`src/rtl/nibble_serial_alu_ctrl.sv`:
```
`timescale 1ns/1ps
// -----------------------------------------------------------------------------
// nibble_serial_alu_ctrl
//
// Runs a WIDTH-bit ALU operation through one shared 4-bit 181-style ALU slice.
// It processes one nibble per clock, least significant nibble first. The
// active-low carry ripples from one nibble to the next through a register.
// The result is built up in a working register and copied to the output
// registers when the operation completes.
//
// Parameters
//   WIDTH     operand/result width; a multiple of 4, at least 8
//
// Ports
//   clk       clock; all state changes happen on the rising edge
//   rst_n     synchronous reset, active low
//   start     request pulse; accepted only in IDLE
//   abort     (only when NSAC_ABORT_EN is defined) drops RUN/DONE back to IDLE
//   op_s      function select, latched and driven to the slice S inputs
//   op_m      mode: 1 = logic, 0 = arithmetic
//   cin_n     active-low carry-in for nibble 0
//   a, b      operands, sampled when start is accepted
//   busy      high in RUN and DONE
//   done      one-cycle completion pulse
//   result    last completed result, held until the next completion
//   cout_n    active-low carry-out of the top nibble of the last completed op
//   a_eq_b    AND of the slice A=B output over all nibbles of the last op
//   alu_a/b   current operand nibbles to the slice
//   alu_s/m   latched function select and mode to the slice
//   alu_ci_n  carry-in to the slice
//   alu_f     slice F output
//   alu_co_n  slice carry-out, active low
//   alu_aeqb  slice A=B output
//
// Optional feature macro: NSAC_ABORT_EN (adds the abort input).
//
// state   | meaning
// --------+------------------------------------------------------------
// ST_IDLE | waiting for start; slice inputs hold their last values
// ST_RUN  | nibble k is on the slice; its F/co_n are captured at the edge
// ST_DONE | done pulse; result/cout_n/a_eq_b already hold the new values
// -----------------------------------------------------------------------------
module nibble_serial_alu_ctrl #(
    parameter int WIDTH = 16
) (
    input  logic             clk,
    input  logic             rst_n,
    input  logic             start,
`ifdef NSAC_ABORT_EN
    input  logic             abort,
`endif
    input  logic [3:0]       op_s,
    input  logic             op_m,
    input  logic             cin_n,
    input  logic [WIDTH-1:0] a,
    input  logic [WIDTH-1:0] b,
    output logic             busy,
    output logic             done,
    output logic [WIDTH-1:0] result,
    output logic             cout_n,
    output logic             a_eq_b,
    output logic [3:0]       alu_a,
    output logic [3:0]       alu_b,
    output logic [3:0]       alu_s,
    output logic             alu_m,
    output logic             alu_ci_n,
    input  logic [3:0]       alu_f,
    input  logic             alu_co_n,
    input  logic             alu_aeqb
);

    localparam int NIB = WIDTH / 4;
    localparam int K_W = (NIB > 1) ? $clog2(NIB) : 1;
    localparam logic [K_W-1:0] K_LAST = K_W'(NIB - 1);

    typedef enum logic [1:0] {
        ST_IDLE,
        ST_RUN,
        ST_DONE
    } state_t;

    state_t           state;
    logic [WIDTH-1:0] a_reg;
    logic [WIDTH-1:0] b_reg;
    logic [WIDTH-1:0] work;
    logic [K_W-1:0]   k;
    logic             cin_reg;
    logic             carry_r;
    logic             eq_acc;
    logic             ci_last;
    logic             abort_hit;

`ifdef NSAC_ABORT_EN
    assign abort_hit = abort;
`else
    assign abort_hit = 1'b0;
`endif

    // k is not advanced on the last nibble. It stays at the top nibble through
    // DONE and IDLE, so alu_a/alu_b keep showing the last values driven to the
    // slice until the next operation starts.
    assign alu_a = a_reg[4*int'(k) +: 4];
    assign alu_b = b_reg[4*int'(k) +: 4];

    // Outside RUN the carry register has already taken the final carry-out.
    // Use the copy of the last driven carry-in instead, so alu_ci_n holds.
    always_comb begin
        alu_ci_n = ci_last;
        if (state == ST_RUN) begin
            if ((k == '0) || alu_m)
                alu_ci_n = cin_reg;
            else
                alu_ci_n = carry_r;
        end
    end

    always_ff @(posedge clk) begin
        if (!rst_n) begin
            state   <= ST_IDLE;
            busy    <= 1'b0;
            done    <= 1'b0;
            result  <= '0;
            cout_n  <= 1'b1;
            a_eq_b  <= 1'b0;
            k       <= '0;
            carry_r <= 1'b1;
            eq_acc  <= 1'b1;
            work    <= '0;
            a_reg   <= '0;
            b_reg   <= '0;
            alu_s   <= '0;
            alu_m   <= 1'b0;
            cin_reg <= 1'b1;
            ci_last <= 1'b1;
        end else begin
            done <= 1'b0;
            case (state)
                ST_IDLE: begin
                    if (start) begin
                        a_reg   <= a;
                        b_reg   <= b;
                        alu_s   <= op_s;
                        alu_m   <= op_m;
                        cin_reg <= cin_n;
                        carry_r <= cin_n;
                        eq_acc  <= 1'b1;
                        k       <= '0;
                        busy    <= 1'b1;
                        state   <= ST_RUN;
                    end
                end

                ST_RUN: begin
                    if (abort_hit) begin
                        // Only the working registers have changed so far, so
                        // the outputs keep the previous completed operation.
                        busy  <= 1'b0;
                        state <= ST_IDLE;
                    end else begin
                        work[4*int'(k) +: 4] <= alu_f;
                        carry_r <= alu_co_n;
                        eq_acc  <= eq_acc & alu_aeqb;
                        ci_last <= alu_ci_n;
                        if (k == K_LAST) begin
                            // The last nibble is the top one. It goes straight
                            // into the output register together with the
                            // lower nibbles already collected.
                            result <= {alu_f, work[WIDTH-5:0]};
                            cout_n <= alu_co_n;
                            a_eq_b <= eq_acc & alu_aeqb;
                            done   <= 1'b1;
                            state  <= ST_DONE;
                        end else begin
                            k <= k + 1'b1;
                        end
                    end
                end

                ST_DONE: begin
                    busy  <= 1'b0;
                    state <= ST_IDLE;
                end

                default: begin
                    busy  <= 1'b0;
                    state <= ST_IDLE;
                end
            endcase
        end
    end

endmodule

```
`config.mk`:
```
export PLATFORM = ihp-sg13g2
export DESIGN_NAME = nibble_serial_alu_ctrl
export DESIGN_NICKNAME = d
export VERILOG_FILES = /design/src/rtl/nibble_serial_alu_ctrl.sv
export SDC_FILE = /design/constraint.sdc
export NUM_CORES = 1
export LEC_CHECK = 0
export BUFFER_PORTS_ARGS = -buffer_cell sg13g2_buf_2
export CORE_UTILIZATION = 45
export CTS_CLUSTER_DIAMETER = 120
export DETAILED_ROUTE_END_ITERATION = 16
export PLACE_DENSITY = 0.68
export SYNTH_ARGS = -nofsm -noshare
export SYNTH_HDL_FRONTEND = slang
export SYNTH_SLANG_ARGS = --single-unit
```
`constraint.sdc`:
```
create_clock -name clk -period 1.43 [get_ports clk]
set_input_delay 0.286 -clock clk [delete_from_list [all_inputs] [get_ports clk]]
set_output_delay 0.286 -clock clk [all_outputs]
set_load 0.01 [all_outputs]
```
After elaboration in Yosys (flattened, before gate mapping) --
Index checks and enable logic that the tools add are counted.
Cells by class: add/subtract/negate cells 2, eq/ne operators 5, shifts and indexed selects 4, mux-type cells 15, bitwise operators 2, reductions and logical operators 11
Operator list (count):
- $neg 4->33 | 1
- $shift 4x33->16 const A | 1
- $shiftx 4x33->16 | 1
- $shiftx 16x5->4 | 2
- $bwmux 16 | 1
- $reduce_and 2->1 | 6
- $mux 2 | 4
- $pmux 2 s2 | 2
- $pmux 1 s2 | 3
- $mux 1 | 5
- $logic_not 2->1 | 2
- $ne 2x2->1 const B | 2
- $reduce_and 3->1 | 1
- $add 2x1->2 const B | 1
- $eq 2x1->1 const B | 1
- $eq 2x2->1 const B | 1
- $ne 2x1->1 const B | 1
- $reduce_bool 2->1 | 1
- $and 1x1->1 | 1
- $logic_or 1x1->1 | 1
- $not 1->1 | 1
Word-level totals: bits in registers 81, word-level logic and storage cells 55

Longest topological paths before layout --
Gate-level depths: netlist (run 1).
depth after elaboration 4, mapped depth 6, gate-level depth less buffers 3

Worst setup path after synthesis (run 1) --
OpenSTA, ideal clock, no wires.
path type register to output, from register state[0], to output alu_ci_n, arrival time 0.689 ns, slack 0.455 ns, cell stages (with the launch flop) 5, path buffers 1, cell sequence dfrbpq_1 buf_8 nor2b_2 nand4_1 nand3_1
On the way: longest elaborated chain between the ends 2
Ends and longest elaborated chain:
- start, declared | line 82 | state_t state;
- start signal, assigned | line 119 | state <= ST_IDLE;
- start signal, assigned | line 149 | state <= ST_RUN;
- start signal, assigned | line 158 | state <= ST_IDLE;
- $eq 2x1->1 | line 109 | if (state == ST_RUN) begin
- $mux 1 | line 109
- end, declared | line 66 | output logic alu_ci_n,
No other way between the ends.

Worst setup path in the final report (run 1) --
from register k[0], to output alu_a[3]
On the way: longest elaborated chain between the ends 1
Ends and longest elaborated chain:
- start, declared | line 86 | logic [K_W-1:0] k;
- start signal, assigned | line 174 | k <= k + 1'b1;
- $shiftx 16x5->4 | line 102 | assign alu_a = a_reg[4*int'(k) +: 4];
- end, declared | line 62 | output logic [3:0] alu_a,
No other way between the ends.

==> results of run 1 <==
report_power, final:
group,total [mW],switching (mW),internal [mW]
registers,3.03,0.0317,3.00
logic,0.363,0.203,0.160
clock network,1.41,0.557,0.848
cell type report:
cell class                      count  area (um2)  share of cell area
Multi-Input combinational cell    247        2578              0.3024
Sequential cell                    77        3778              0.4431
Timing Repair Buffer              136        1174              0.1377
Tie cell                           77       558.8             0.06555
Inverter                            5       29.03            0.003405
Clock inverter                      3       16.33            0.001915
Clock buffer                       17       391.9             0.04597
what timing repair did:
item                       4_1_cts  5_1_grt
setup buffers                    1        0
pin swaps                        0        1
cloned                           0        0
hold buffers                     0        0
setup endpoints to repair        9        5
gates resized for setup          7        4
routing by layer:
layer | vias up | track usage | wire length [um]
Metal1 | 1706 | - | -
Metal2 | 1375 | 0.1858 | 7147
Metal3 | 35 | 0.1116 | 5634
Metal4 | 0 | 0 | 190
Metal5 | - | 0 | 0
cell usage in the layout (no fill, tap or decap), drive strengths merged:
cell type	count
o21ai	65
mux4	8
nor3	4
nand3b	1
a21o	1
tiehi	77
nor2b	6
and2	13
buf	153
nand2	4
dfrbpq	77
inv	8
nand2b	5
nand3	62
a21oi	62
a22oi	1
mux2	8
nand4	4
or2	1
nor2	2
through the flow:
step | worst slack (ps) | total power [mW] | utilization
after floorplan | 454.7 | 3.304 | -
after global placement | 295.7 | 3.409 | 0.5428
after detailed placement | 216.0 | 3.416 | 0.5428
after CTS | 28.38 | 4.825 | 0.5719
after global routing | 8.731 | 4.971 | 0.5736
final | 81.05 | 4.801 | 0.5736
cell families (layout without fill, tap and decap cells):
group	after synthesis	in the layout	share of synthesized area
simple gates	102	102	0.1380
mux	16	16	0.06557
compound gates	129	129	0.1713
flops	77	77	0.5497
buf+inv	45	161	0.07430
other cells	1	77	0.001058
worst max-delay path by stage:
| stage | start | end | cells after the start |
|---|---|---|---|
| final | k[0] | alu_a[3] | 3 |
| after global routing | k[0] | alu_a[3] | 3 |
| after CTS | k[0] | alu_a[3] | 3 |
| after detailed placement | start | a_reg[4] | 6 |
| after global placement | state[0] | alu_ci_n | 5 |
| after floorplan | state[0] | alu_ci_n | 4 |
cells in the mapped netlist:
cell,number
dfrbpq_1,77
o21ai_1,65
a21oi_1,62
nand3_1,62
buf_1,18
and2_1,13
buf_4,9
mux2_1,8
mux4_1,8
buf_8,7
buf_2,6
nand2b_1,5
inv_1,4
nand2_1,4
nand4_1,4
nor2b_1,4
nor2_1,2
nor2b_2,2
nor3_1,2
nor3_2,2
a21o_1,1
a22oi_1,1
inv_2,1
nand3b_1,1
or2_1,1
tiehi,1
worst register-to-register path: stages, from the launching register on:
cell and delay, ps:
dfrbpq_2 240, buf_1 200, buf_1 200, nor2_1 120, o21ai_1 100, nand4_1 110
==> summary.md, run 1 <==
| Metric | Value |
|---|---|
| Status | `finished with violations` |
| Failing checks | `fanout limit` |
| Setup TNS | `0 ps` |
| DR iter-0 viols | `138` |
| Gr usage total | `0.07211` |
| Largest fanout on the critical path | `7` |
| Max-Slew Margin vs Limit | `0.9120` |
| Final setup viols | `0` |
| DIE AREA | `25120 um2` |
| # clock sinks | `77` |
| Via density | `5.544` |
| Root Buffer | `buf_4` |
| Hold Crit Depth | `3` |
| VDD IR-drop max | `10130 uV` |
| PD cells | `563.1 nW/um2` |
| Largest area contributor in the netlist | `dfrbpq_1` |
| Number of placement rows | `32` |
| Vias in the first global route | `3382` |
| Fill cells | `850` |
| Routability cong. | `0.5100` |
| CTS HTree Levels | `4` |
| Placed wire-length estimate | `10.23 mm` |
| Synthesized flop and latch total | `77` |
| Die Width | `158.5 um` |
| DRC errors left | `0` |
| # Max-Cap Violations | `0` |
| Worst setup EP type | `primary output` |
| Design Area, Final | `8526 um2` |
| Worst slew pin tran | `220.7 ps` |
| Max incr delay on CP | `260 ps` |
| R2R Path End | `carry_r` |
| Fin nets | `608` |
| Antenna-violating nets left | `0` |
| Critical path class | `reg -> out` |
| Min-delay src | `a[8]` |
| CP bufs+invs | `2` |
| R2R cell count | `5` |
| Gr ovfl total | `0` |
| Fin. Hold Viols | `0` |
| Antenna Cells | `0` |
| Initial antenna violation count | `0` |
| Area fraction of the dominant cell type after synthesis | `0.5497` |
| Die Ht | `158.5 um` |
| RSZ-0062 raised after global routing | `false` |
| FMAX | `741.3 MHz` |
| Main area contributors after synthesis | `dfrbpq_1 55%, o21ai_1 8.6%, a21oi_1 8.2%, nand3_1 8.2%, mux4_1 4.4%` |
| Reg2Reg Launch Point | `state[0]` |
| Pins over their fanout limit | `1` |
| Final non-filler cell total | `562` |
| Synth unique cells | `26` |
| Max-slew violation count | `0` |
| Cells after Synth | `370` |
| Nature of the critical path startpoint | `flop` |
| Largest net degree at the start of global routing | `17` |
| Yosys Warn Count | `1` |
| Tcrit/Tclk final | `0.9433` |
| # port buffers | `80` |
| Wire per inst | `23.08 um` |
| Cell Chain, Critical Path | `buf_4, mux4_1, buf_2` |
| Crit path max-delay family | `multiplexers` |
| CTS tree | `built` |
| Placed Instances | `541` |
| WP data required | `1140 ps` |
| Initial Util | `0.4617` |
| Fraction of layout cells with a size suffix above 1 | `0.2046` |
| Cell leakage power | `430.6 nW` |
| Synth Cell Area | `6862 um2` |
| Minimum clock period | `1349 ps` |
| Mean Syn Cell Area | `18.55 um2` |
| Slowest cell on the critical path | `mux4_1` |
| Worst-case clock buffer depth | `2` |
| Clk_skew | `2.384 ps` |
| Worst Hold Class | `in -> reg` |
| Clock latency on the worst-skew pair | `330 ps` |
| Clk pin slew, worst setup/hold paths | `30 ps` |
| CTS Buf Count | `17` |
| Total number of vias | `3116` |
| Drt total wl | `12.97 mm` |
| Core box area | `14860 um2` |
| Tap cells | `0` |
| Register area share after synthesis | `0.5497` |
| Area growth syn-to-layout | `24.25%` |
| R2R setup slack | `320 ps` |
| First-pass DRT Iterations | `4` |
| Ports | `81` |
| First-pass GRT wire length | `21.23 mm` |
| Arrival @ worst endpoint | `1060 ps` |
| Worst Hold Path EP | `a_reg[8]` |
| WHS | `127.8 ps` |
| Post-DP Area | `8069 um2` |
No activity file was read; power rests on OpenSTA's default activity.
==> run 2: changes to the inputs <==
Settings changed: CORE_ASPECT_RATIO from default to 2.
==> run 2 against run 1 <==
Setup slack better by 23 ps; maximum frequency up 1.7%; sequential cell count unchanged; the run still ends with fanout limit unresolved; register-to-register slack barely moved; die area grew 2.1%; final area is 5.2% higher; total power increased by 20%.
==> summary.md, run 2 (same netlist as run 1, synthesis figures left out) <==
| Metric | Value |
|---|---|
| GR Util Metal3 | `0.1086` |
| Min-delay src | `b[10]` |
| Largest net degree at the start of global routing | `17` |
| # Max-Cap Violations | `0` |
| Worst setup EP type | `primary output` |
| Clk_skew | `4.278 ps` |
| Fraction of layout cells with a size suffix above 1 | `0.2187` |
| DR iter-0 viols | `127` |
| Pins over their fanout limit | `1` |
| DR WL Metal3 | `5.285 mm` |
| VDD IR-drop max | `3878 uV` |
| WP data required | `1140 ps` |
| Total number of vias | `3083` |
| FMAX | `754.1 MHz` |
| Failing checks | `fanout limit` |
| Core box area | `14780 um2` |
| R2R cell count | `5` |
| Setup TNS | `0 ps` |
| Metal4 WL post-DR | `197 um` |
| RSZ-0062 raised after global routing | `false` |
| Number of placement rows | `45` |
| DRC errors left | `0` |
| Worst slew pin tran | `240.9 ps` |
| First-pass GRT wire length | `21.74 mm` |
| R2R Path End | `result[5]` |
| Fin nets | `613` |
| Area of the multi-input gates | `2578 um2` |
| Via density | `5.437` |
| CTS Buf Count | `17` |
| CTS tree | `built` |
| Worst Hold Path EP | `b_reg[10]` |
| Antenna Cells | `0` |
| Placed wire-length estimate | `11.17 mm` |
| Largest fanout on the critical path | `6` |
| Critical path class | `reg -> out` |
| Fin. Hold Viols | `0` |
| Commonest non-fill, non-tap cells in the layout | `91 x buf_2, 77 x tiehi, 74 x dfrbpq_1, 65 x o21ai_1` |
| Flip-flop and latch area | `3778 um2` |
| Commonest non-fill, non-tap cell in the layout | `buf_2` |
| DIE AREA | `25640 um2` |
| Hold Crit Depth | `3` |
| PD cells | `644.3 nW/um2` |
| Arrival @ worst endpoint | `1040 ps` |
| Area growth syn-to-layout | `30.67%` |
| CTS HTree Levels | `4` |
| Nature of the critical path startpoint | `flop` |
| # port buffers | `80` |
| Tcrit/Tclk final | `0.9273` |
| Clock latency on the worst-skew pair | `300 ps` |
| Worst-case clock buffer depth | `2` |
| Status | `finished with violations` |
| Cts hold-fix bufs | `0` |
| Fill cells | `785` |
| Reg2Reg Launch Point | `state[1]` |
| Antenna-violating nets left | `0` |
| Initial antenna violation count | `0` |
| Gr ovfl total | `0` |
| Die Width | `122.3 um` |
| Max-slew violation count | `0` |
| Initial Util | `0.4643` |
| Drt total wl | `13.86 mm` |
| Vias in the first global route | `3262` |
| Tap cells | `0` |
| Metal4 Use GR | `0` |
| Fin util | `0.6068` |
| Metal2 WL | `8.373 mm` |
| Ports | `81` |
| Die Ht | `209.6 um` |
| Gr usage total | `0.07768` |
| Routability cong. | `0.5250` |
| Crit path from | `k[0]` |
| # clock sinks | `77` |
| Cell leakage power | `416.5 nW` |
| R2R setup slack | `330 ps` |
| Clk pin slew, worst setup/hold paths | `30 ps` |
| Worst Hold Class | `in -> reg` |
| Final setup viols | `0` |
| Most Crowded Layer GR | `Metal2` |
| Minimum clock period | `1326 ps` |
| Root Buffer | `buf_8` |
| First-pass DRT Iterations | `4` |
| GR Util Metal2 | `0.2102` |
| Max-Slew Margin vs Limit | `0.9039` |
| Wire per inst | `24.44 um` |
## run 2: cell count changes in the layout (fill, tap and decap cells not counted), sizes merged
cell,change
buf,+5
## run 2: layout make-up
cell class	count	share of cell area
sequential	77	0.4213
clock buffer	17	0.08357
tie	77	0.06232
multi-input combinational	247	0.2875
inverter	5	0.003238
timing repair buffer	141	0.1402
clock inverter	3	0.001821
## run 2: metal layers
metal | part of all wire | vias to the layer above
Metal1 | - | 1718
Metal2 | 0.60 | 1340
Metal3 | 0.38 | 25
Metal4 | 0.014 | 0
Metal5 | 0 | -
## run 2: worst max path at each step
| stage | endpoint | slack (ps) | depth (start not counted) |
|---|---|---|---|
| global placement | b_reg[7] | 270 | 6 |
| CTS | alu_ci_n | 8 | 4 |
| finish | alu_ci_n | 100 | 5 |
| global route | alu_ci_n | 3 | 5 |
| floorplan | alu_ci_n | 450 | 4 |
| detailed placement | result[5] | 260 | 5 |
## run 2: metrics by stage
| stage | power, mW | instance area (um2) | setup slack (ps) | instances | hold WS [ps] |
|---|---|---|---|---|---|
| after floorplan | 3.304 | 7414 | 454.7 | 446 | 276.7 |
| after global placement | 3.422 | 8154 | 267.1 | 545 | 272.5 |
| after detailed placement | 3.431 | 8154 | 264.0 | 545 | 283.5 |
| after CTS | 5.822 | 8925 | 8.339 | 565 | 145.7 |
| after global routing | 5.956 | 8967 | 2.961 | 567 | 142.5 |
| final | 5.777 | 8967 | 103.9 | 567 | 162.4 |
## run 2: critical path: stages, from the launching register on
cell      delay [ps]
dfrbpq_2         210
buf_4            120
or2_1             90
nand4_1          140
nand3_1           90
buf_2            100
## run 2: where the power goes
group	internal [mW]	switching, mW
clock network	1.68	0.684
registers	3.01	0.0311
logic	0.168	0.210
## run 2: repair_timing
action / CTS / global route
setup buffers: 0 / 2
endpoints found under the setup margin: 4 / 3
resized for setup: 3 / 7
==> run 3: changes to the inputs <==
Settings changed: ABC_AREA from default to 1, GPL_ROUTABILITY_DRIVEN from default to 0, PLACE_DENSITY 0.68 to 0.69.
==> run 3 against run 2 <==
The run still ends with fanout limit unresolved; synthesized cell count shrank 1.9%; die area fell by 6.1%; total power up 0.68%; final area is 6.5% lower; sequential share of layout area rose by 2.9 points; non-clock buffer count shrank 14; setup slack got worse by 32 ps; global-route usage is 0.37 points lower; via count down 7.2%; clock power is essentially flat; maximum frequency shrank 2.4%; critical path type unchanged; critical endpoint is now alu_b[0]; highest routed layer unchanged.
==> summary.md, run 3 <==
| Metric | Value |
|---|---|
| Max-Slew Margin vs Limit | `0.9308` |
| Max-slew violation count | `0` |
| Final non-filler cell total | `565` |
| Total number of vias | `2861` |
| Fill cells | `725` |
| Gr usage total | `0.07394` |
| Vias in the first global route | `2951` |
| Area growth syn-to-layout | `32.67%` |
| Synth Cell Area | `6320 um2` |
| Die Width | `118.8 um` |
| Cells after Synth | `363` |
| Worst Hold Class | `in -> reg` |
| Status | `finished with violations` |
| Arrival @ worst endpoint | `1070 ps` |
| Clk_skew | `5.036 ps` |
| Number of placement rows | `43` |
| Ys flop type | `dfrbpq_1` |
| Via density | `5.064` |
| PD cells | `693.7 nW/um2` |
| Post-DP Area | `7535 um2` |
| Clock latency on the worst-skew pair | `300 ps` |
| Synth unique cells | `23` |
| # Max-Cap Violations | `0` |
| CTS tree | `built` |
| Drt total wl | `12.13 mm` |
| First-pass GRT wire length | `19.28 mm` |
| First-pass DRT Iterations | `4` |
| Largest fanout on the critical path | `8` |
| Tap cells | `0` |
| Core box area | `13580 um2` |
| Cell leakage power | `375.6 nW` |
| Commonest non-fill, non-tap cells in the layout | `85 x buf_2, 77 x dfrbpq_1, 77 x tiehi, 70 x a21oi_1, 69 x o21ai_1` |
| Failing checks | `fanout limit` |
| WP data required | `1140 ps` |
| Die Ht | `202.6 um` |
| Cts hold-fix bufs | `0` |
| Wire per inst | `21.48 um` |
| Gr ovfl total | `0` |
| Critical path class | `reg -> out` |
| # clock sinks | `77` |
| Mean Syn Cell Area | `17.41 um2` |
| Post-synth top cells | `77 x dfrbpq_1, 70 x a21oi_1, 69 x o21ai_1` |
| DIE AREA | `24070 um2` |
| Tcrit/Tclk final | `0.9498` |
| Fraction of layout cells with a size suffix above 1 | `0.2088` |
| Pins over their fanout limit | `1` |
| Placed wire-length estimate | `9.735 mm` |
| Antenna-violating nets left | `0` |
| Antenna Cells | `0` |
| Nature of the critical path startpoint | `flop` |
| Most frequent cell after synthesis | `dfrbpq_1` |
| Main area contributors after synthesis | `dfrbpq_1 60%, a21oi_1 10%, o21ai_1 9.9%, inv_1 5.2%, buf_8 4.1%` |
| CTS HTree Levels | `4` |
| FMAX | `736.3 MHz` |
| CTS Buf Count | `17` |
| Initial antenna violation count | `0` |
| DRC errors left | `0` |
| Yosys Warn Count | `1` |
| Synthesized flop and latch total | `77` |
| Largest net degree at the start of global routing | `17` |
| Placed Instances | `536` |
| Area fraction of the dominant cell type after synthesis | `0.5970` |
| Largest area contributor in the netlist | `dfrbpq_1` |
| Minimum clock period | `1358 ps` |
| Initial Util | `0.4655` |
| Fin nets | `611` |
| Design Area, Final | `8384 um2` |
| Fin. Hold Viols | `0` |
| Worst setup EP type | `primary output` |
| Ports | `81` |
| # port buffers | `80` |
| Worst-case clock buffer depth | `2` |
| Final setup viols | `0` |
| Clk pin slew, worst setup/hold paths | `30 ps` |
| RSZ-0062 raised after global routing | `true` |
| Commonest non-fill, non-tap cell in the layout | `buf_2` |
| Worst slew pin tran | `173.5 ps` |
| Setup TNS | `0 ps` |
| VDD IR-drop max | `9178 uV` |
| Register area share after synthesis | `0.5970` |
| Root Buffer | `buf_8` |
| DR iter-0 viols | `163` |
## run 3: cell types whose count changed in the layout (fill, tap and decap cells not counted), sizes merged, moves of 13 or more
cell | before | now
nand3 | 62 | 3
buf | 158 | 144
a22oi | 1 | 16
nand2 | 4 | 23
and2 | 13 | 0
inv | 8 | 68
## run 3: through the flow
step                      worst slack (ps)  hold slack [ps]  utilization  power, mW
after global routing                -17.07            120.3       0.6176      5.994
after CTS                            16.29            133.1       0.6119      5.837
after detailed placement             266.8            280.6       0.5551      3.451
after floorplan                      461.5            268.4            -      3.323
final                                71.77            151.2       0.6176      5.816
after global placement               310.9            276.0       0.5551      3.442
## run 3: final timing paths
path | start | endpoint | slack [ps] | cells past startpoint
worst max-delay path | k[1] | alu_b[0] | 70 | 6
worst max register to register | state[1] | result[5] | 340 | 7
worst min register to register | a_eq_b | a_eq_b | 280 | 2
worst min-delay path | a[13] | a_reg[13] | 150 | 3
## run 3: timing repair
action                                  CTS  global route
endpoints found under the setup margin    4             7
setup buffers                             0             9
pin swaps                                 0             1
gates resized for setup                   2             3
## run 3: power breakdown
group / internal (mW) / switching [mW]
logic: 0.142 / 0.210
registers: 3.04 / 0.0419
clock network: 1.68 / 0.700
## run 3: logic make-up (layout without fill, tap and decap cells)
| kind of cell | count (synthesis) | count (layout) | share of synthesized area |
|---|---|---|---|
| buffers and inverters | 86 | 212 | 0.1154 |
| DFF | 77 | 77 | 0.5970 |
| AOI/OAI and AO/OA | 156 | 156 | 0.2293 |
| and+or+nand+nor | 43 | 43 | 0.05714 |
| other | 1 | 77 | 0.001149 |
## run 3: area by class of cell
| type | count | area (um2) | area share |
|---|---|---|---|
| Clock buffer | 17 | 749.3 | 0.08937 |
| Clock inverter | 3 | 16.33 | 0.001948 |
| Multi-Input combinational cell | 199 | 1811 | 0.2160 |
| Timing Repair Buffer | 127 | 1107 | 0.1320 |
| Tie cell | 77 | 558.8 | 0.06665 |
| Inverter | 65 | 370.1 | 0.04415 |
| Sequential cell | 77 | 3772 | 0.4499 |
## run 3: critical path, stage by stage, from the launching register on
cell and delay (ps):
dfrbpq_1 230, nand2_1 120, inv_1 80, buf_4 130, a22oi_1 70, nand2_1 70, buf_2 90
## run 3: routing by layer
layer / part of all wire / GRT usage / vias up / wire length (um)
Metal5: 0 / 0 / - / 0
Metal4: 0.019 / 0 / 0 / 231
Metal3: 0.38 / 0.1027 / 36 / 4657
Metal2: 0.60 / 0.2038 / 1232 / 7245
Metal1: - / - / 1593 / -
